File: src/rtl/hilo_muldiv_ctrl.sv
// rtl/hilo_muldiv_ctrl.sv - HI/LO register owner and multiply/divide sequencer beside EX
module hilo_muldiv_ctrl #(
  parameter int MUL_LAT = 2
) (
  input  logic        clk,
  input  logic        resetn,
  input  logic        op_valid,
  input  logic        flush,
  input  logic        is_mult,
  input  logic        is_multu,
  input  logic        is_mul,
  input  logic        is_div,
  input  logic        is_divu,
  input  logic        hi_wen,
  input  logic        lo_wen,
  input  logic        read_hi,
  input  logic        read_lo,
  input  logic [31:0] rs_data,
  input  logic [31:0] rt_data,
  output logic        stall,
  output logic        busy,
  output logic [31:0] hi_out,
  output logic [31:0] lo_out,
  output logic [31:0] product_lo,
  output logic        product_valid
);

  typedef enum logic [1:0] {IDLE, MUL, MUL_GPR, DIV} state_t;

  localparam logic [5:0] MUL_LAST = 6'(MUL_LAT);
  localparam logic [5:0] DIV_LAST = 6'd32;

  state_t      state, state_nxt;
  logic [5:0]  cnt, cnt_nxt;

  logic        any_op, hazard, issue;
  logic        mul_last, gpr_last, div_last;

  // multiply operands, already extended to 33 bits at issue
  logic [32:0] mul_a, mul_b;
  logic [63:0] mul_ext_a, mul_ext_b, mul_prod;

  // restoring divider state: div_q shifts the dividend out and the quotient in
  logic [31:0] div_q, div_d, div_r, div_rs;
  logic        div_neg_q, div_neg_r, div_zero;
  logic [32:0] r_shift;
  logic        r_ge;
  logic [31:0] r_step, q_step, q_fix, r_fix;

  assign any_op = is_mult | is_multu | is_mul | is_div | is_divu |
                  hi_wen | lo_wen | read_hi | read_lo;
  assign busy   = (state != IDLE);
  assign hazard = op_valid & busy & any_op;
  // busy is zero in IDLE, so the hazard term can never block an IDLE issue
  assign issue  = op_valid & ~flush & (state == IDLE);

  assign mul_last = (state == MUL)     && (cnt == MUL_LAST);
  assign gpr_last = (state == MUL_GPR) && (cnt == MUL_LAST);
  assign div_last = (state == DIV)     && (cnt == DIV_LAST);

  // a held mul stalls only for itself; the hazard term would otherwise
  // keep it stalled through its own result cycle
  assign stall = (state == MUL_GPR) ? (cnt != MUL_LAST)
                                    : (hazard | (issue & is_mul));

  // 64-bit modular product of the sign-extended operands gives the exact
  // signed/unsigned 64-bit result
  assign mul_ext_a = {{31{mul_a[32]}}, mul_a};
  assign mul_ext_b = {{31{mul_b[32]}}, mul_b};
  assign mul_prod  = mul_ext_a * mul_ext_b;

  assign product_valid = gpr_last & ~flush;
  assign product_lo    = product_valid ? mul_prod[31:0] : 32'd0;

  // one restoring iteration; when the trial subtract succeeds the true
  // difference is below the divisor, so the low 32 bits are exact
  assign r_shift = {div_r, div_q[31]};
  assign r_ge    = (r_shift >= {1'b0, div_d});
  assign r_step  = r_ge ? (r_shift[31:0] - div_d) : r_shift[31:0];
  assign q_step  = {div_q[30:0], r_ge};
  assign q_fix   = div_neg_q ? (32'd0 - q_step) : q_step;
  assign r_fix   = div_neg_r ? (32'd0 - r_step) : r_step;

  // state and iteration counter register
  always_ff @(posedge clk or negedge resetn) begin
    if (!resetn) begin
      state <= IDLE;
      cnt   <= 6'd0;
    end else begin
      state <= state_nxt;
      cnt   <= cnt_nxt;
    end
  end

  // next-state: counter starts at 1 in the first busy cycle
  always_comb begin
    state_nxt = state;
    cnt_nxt   = cnt;
    case (state)
      IDLE: begin
        if (issue && (is_mult || is_multu)) begin
          state_nxt = MUL;
          cnt_nxt   = 6'd1;
        end else if (issue && is_mul) begin
          state_nxt = MUL_GPR;
          cnt_nxt   = 6'd1;
        end else if (issue && (is_div || is_divu)) begin
          state_nxt = DIV;
          cnt_nxt   = 6'd1;
        end
      end
      MUL: begin
        if (mul_last) begin
          state_nxt = IDLE;
          cnt_nxt   = 6'd0;
        end else begin
          cnt_nxt = cnt + 6'd1;
        end
      end
      MUL_GPR: begin
        if (flush || gpr_last) begin
          state_nxt = IDLE;
          cnt_nxt   = 6'd0;
        end else begin
          cnt_nxt = cnt + 6'd1;
        end
      end
      DIV: begin
        if (div_last) begin
          state_nxt = IDLE;
          cnt_nxt   = 6'd0;
        end else begin
          cnt_nxt = cnt + 6'd1;
        end
      end
    endcase
  end

  // multiply operand capture at issue
  always_ff @(posedge clk or negedge resetn) begin
    if (!resetn) begin
      mul_a <= 33'd0;
      mul_b <= 33'd0;
    end else if (issue && (is_mult || is_multu || is_mul)) begin
      mul_a <= {rs_data[31] & ~is_multu, rs_data};
      mul_b <= {rt_data[31] & ~is_multu, rt_data};
    end
  end

  // divider: latch magnitudes and signs at issue, then one bit per cycle
  always_ff @(posedge clk or negedge resetn) begin
    if (!resetn) begin
      div_q     <= 32'd0;
      div_d     <= 32'd0;
      div_r     <= 32'd0;
      div_rs    <= 32'd0;
      div_neg_q <= 1'b0;
      div_neg_r <= 1'b0;
      div_zero  <= 1'b0;
    end else if (issue && (is_div || is_divu)) begin
      div_q     <= (is_div && rs_data[31]) ? (32'd0 - rs_data) : rs_data;
      div_d     <= (is_div && rt_data[31]) ? (32'd0 - rt_data) : rt_data;
      div_r     <= 32'd0;
      div_rs    <= rs_data;
      div_neg_q <= is_div & (rs_data[31] ^ rt_data[31]);
      div_neg_r <= is_div & rs_data[31];
      div_zero  <= (rt_data == 32'd0);
    end else if (state == DIV) begin
      div_q <= q_step;
      div_r <= r_step;
    end
  end

  // HI/LO architectural registers; completions and mthi/mtlo never coincide
  // because moves only issue from IDLE
  always_ff @(posedge clk or negedge resetn) begin
    if (!resetn) begin
      hi_out <= 32'd0;
      lo_out <= 32'd0;
    end else if (mul_last) begin
      hi_out <= mul_prod[63:32];
      lo_out <= mul_prod[31:0];
    end else if (div_last) begin
      hi_out <= div_zero ? div_rs : r_fix;
      lo_out <= div_zero ? 32'hFFFF_FFFF : q_fix;
    end else if (issue) begin
      if (hi_wen) hi_out <= rs_data;
      if (lo_wen) lo_out <= rs_data;
    end
  end

endmodule

File: config.mk
export PLATFORM = asap7
export DESIGN_NAME = hilo_muldiv_ctrl
export DESIGN_NICKNAME = d
export VERILOG_FILES = /design/src/rtl/hilo_muldiv_ctrl.sv
export SDC_FILE = /design/constraint.sdc
export NUM_CORES = 2
export LEC_CHECK = 0
export BUFFER_PORTS_ARGS = -buffer_cell BUFx2_ASAP7_75t_R
export CAP_MARGIN = 30
export CORE_ASPECT_RATIO = 0.75
export CORE_MARGIN = 1.2
export CORE_UTILIZATION = 59
export CORNER = TC
export CTS_CLUSTER_DIAMETER = 25
export CTS_CLUSTER_SIZE = 12
export DETAILED_ROUTE_END_ITERATION = 8
export PLACE_DENSITY = 0.81
export SLEW_MARGIN = 25
export SYNTH_ARGS = -nofsm -noshare
export SYNTH_HDL_FRONTEND = slang
export SYNTH_SLANG_ARGS = --single-unit
File: constraint.sdc
# times in ps, capacitances in fF
create_clock -name clk -period 1370 [get_ports clk]
set_input_delay 68.5 -clock clk [delete_from_list [all_inputs] [get_ports clk]]
set_output_delay 68.5 -clock clk [all_outputs]
set_load 3 [all_outputs]
==> metrics.txt <==
P&R area growth vs syn 3.87%; Via density 7.61; register area share after synthesis 12.5%; CP max stage delay 113 ps; Num CTS Buffers 26; design area 846 um^2; Post-DP Area 832 um^2; count of cell types in the netlist 39; vias 59500; Req. time, crit path 1424 ps; io pins 176; Starting Density 59.7%; drt drc 0; Least-Margin Pin Slew 246 ps; core area 1360 um^2; clock buffer depth 3; Seq cells post-synth 269; Post-synth top flop DFFASRHQNx1; period utilisation layout 97.2%; flop2flop setup slack 39 ps; FFs w/ async S/R, synth 100%; Final setup violation count 0; Die Ht 34.6 um; fin. max-slew vios 0; multi-input combinational cell area 593 um^2; fin crit period 1331 ps; width of the die 45.3 um; FF-to-FF path depth 30; clock tree from TritonCTS built; pin count of the biggest net entering global routing 99; crit end category flip-flop; Synth top area share 27.2%; worst min-delay path class in -> reg; initial DRC count 1395; Max Cap Viol 0; Detailed Place HPWL 16.6 mm; overall routing resource usage 15.5%; M4 WL post-DR 4.21 mm; H-Tree Depth 1; most used cell, CP FAx1; Setup TNS 0 ps; clock-pin transition on the worst setup and hold timing paths 15 ps; status completed; reg2reg start mul_b[3]; register area 102 um^2; RSZ-0062 raised after global routing false; Final Non-Filler Cells 7816; clk root buf BUFx16f; IO buf count 175; Remaining Overflow, GRT 0; Worst Skew 11.5 ps; slowest CP cell FAx1; Inst Count DP 7780; global-route wire length before repair 31.1 mm; Yosys warning count 1; CTS sink count 269; Antenna Violating Nets Remaining 0; highest net fanout along the worst path 30; DRT M2 WL 5.51 mm; Die Area 1570 um^2; DR pass1 iterations 5; critical path type reg -> reg; WL M3 9.66 mm; Skew-Pair Late Insertion Delay 88 ps; CP endpoint hi_out[30]; ANT cells 0; synthesized area 814 um^2; worst rel slew slack 23.1%; final net count 8680; # fillers 6635; Core Rows 118; share of cells above drive strength 1 22.7%; number of global-route vias before repair 56700; GPL Wtd Cong 0.651; drt total wl 20.0 mm; Final Hold Violating Endpoints 0; synth top area cells FAx1 27%, DFFASRHQNx1 13%, NOR2x1 12%; startpoint types flip-flop; Setup crit start mul_b[3]; Post-Syn Instances 7299; Data arrival, critical path 1385 ps; Crit Reg-Reg Endpoint hi_out[30]; area leader, netlist FAx1; synthesized area per cell 0.112 um^2; FMAX 751 MHz; WL/cell 2.56 um
[logic make-up after synthesis]
family	after synthesis	share of synthesized area (%)
buffers and inverters	2457	14.7
AND/OR/NAND/NOR	2030	22.1
adder cells (fa/ha/maj)	1184	28.8
AO/OA/AOI/OAI	840	11.8
XOR/XNOR	518	10.2
flip-flops	269	12.5
other	1	0.00537
[state kept, by name (all words and copies together) (netlist names)]
name / count
div_zero: 1
cnt: 6
hi_out: 32
div_d: 32
div_q: 32
div_neg_r: 1
div_r: 32
mul_a: 33
lo_out: 32
div_neg_q: 1
div_rs: 32
mul_b: 33
state: 2
[cell usage after synthesis, drive strengths merged (69+ instances only)]
cell type	count
OR3	122
AND3	85
NAND2	160
BUF	406
INV	2051
NOR2	1151
FA	1083
OA211	89
DFFASRHQN	269
AO21	257
OR2	230
XOR2	170
OA21	167
MAJ	101
AOI21	69
XNOR2	348
AND2	201
[what timing repair did]
item / 4_1_cts / 5_1_grt
endpoints found under the setup margin: 0 / 1
endpoints found under the hold margin: 36 / 1
hold buffers: 1 / 1
resized for setup: 0 / 0
setup buffers: 0 / 2
[stage by stage]
| step | util [%] | hold slack, ps | worst slack, ps |
|---|---|---|---|
| final | 62.0 | 14.0 | 38.8 |
| after global routing | 62.0 | 12.0 | 9.30 |
| after CTS | 61.9 | 3.08 | 37.9 |
| after detailed placement | 61.0 | 57.3 | 51.7 |
| after global placement | 61.0 | 57.1 | 62.3 |
| after floorplan | - | 47.3 | 37.7 |
[placed cells by master (no fill, tap or decap), drive strengths merged, types with 31 or more instances in the layout]
cell type	n
INV	2052
NOR2	1151
FA	1083
BUF	358
XNOR2	348
DFFASRHQN	269
TIEHI	269
AO21	257
OR2	230
AND2	201
XOR2	170
OA21	167
NAND2	160
OR3	122
MAJ	101
OA211	89
AND3	85
AOI21	69
OAI21	48
AO221	40
AO32	39
OAI22	38
OR4	31
[worst max-delay path, delay by kind of cell, from the launching register on]
kind	cells	cell delay [ps]
adders and majority gates	8	446
AOI/OAI and AO/OA	9	281
xor gates and xnor gates	3	119
DFF	1	102
buffers and inverters	5	150
and+or+nand+nor	5	177
[cell type report]
class	instances	area share [%]
sequential	269	12.1
multi-input combinational	4572	70.1
clock inverter	1	0.0138
clock buffer	27	1.36
tie	269	1.39
inverter	2051	10.6
tap	296	1.02
timing repair buffer	331	3.45
[how the worst min path moves through the flow]
stage,from,to,depth (start not counted)
floorplan,resetn,cnt[0],0
global placement,hi_out[16],hi_out[16],1
detailed placement,hi_out[26],hi_out[26],1
CTS,resetn,cnt[3],2
global route,rt_data[28],mul_b[28],2
finish,rt_data[28],mul_b[28],2
[metal layers]
metal  track usage, %  vias up
M3               30.7     6261
M7            0.00355        -
M2               36.0    33500
M1                  -    19200
M5               2.39       36
M6            0.00778        2
M4               6.97      492
Power is left out: the tool's default activity adds up to more than one toggle a clock period on the data nets, which glitch-free logic cannot reach.
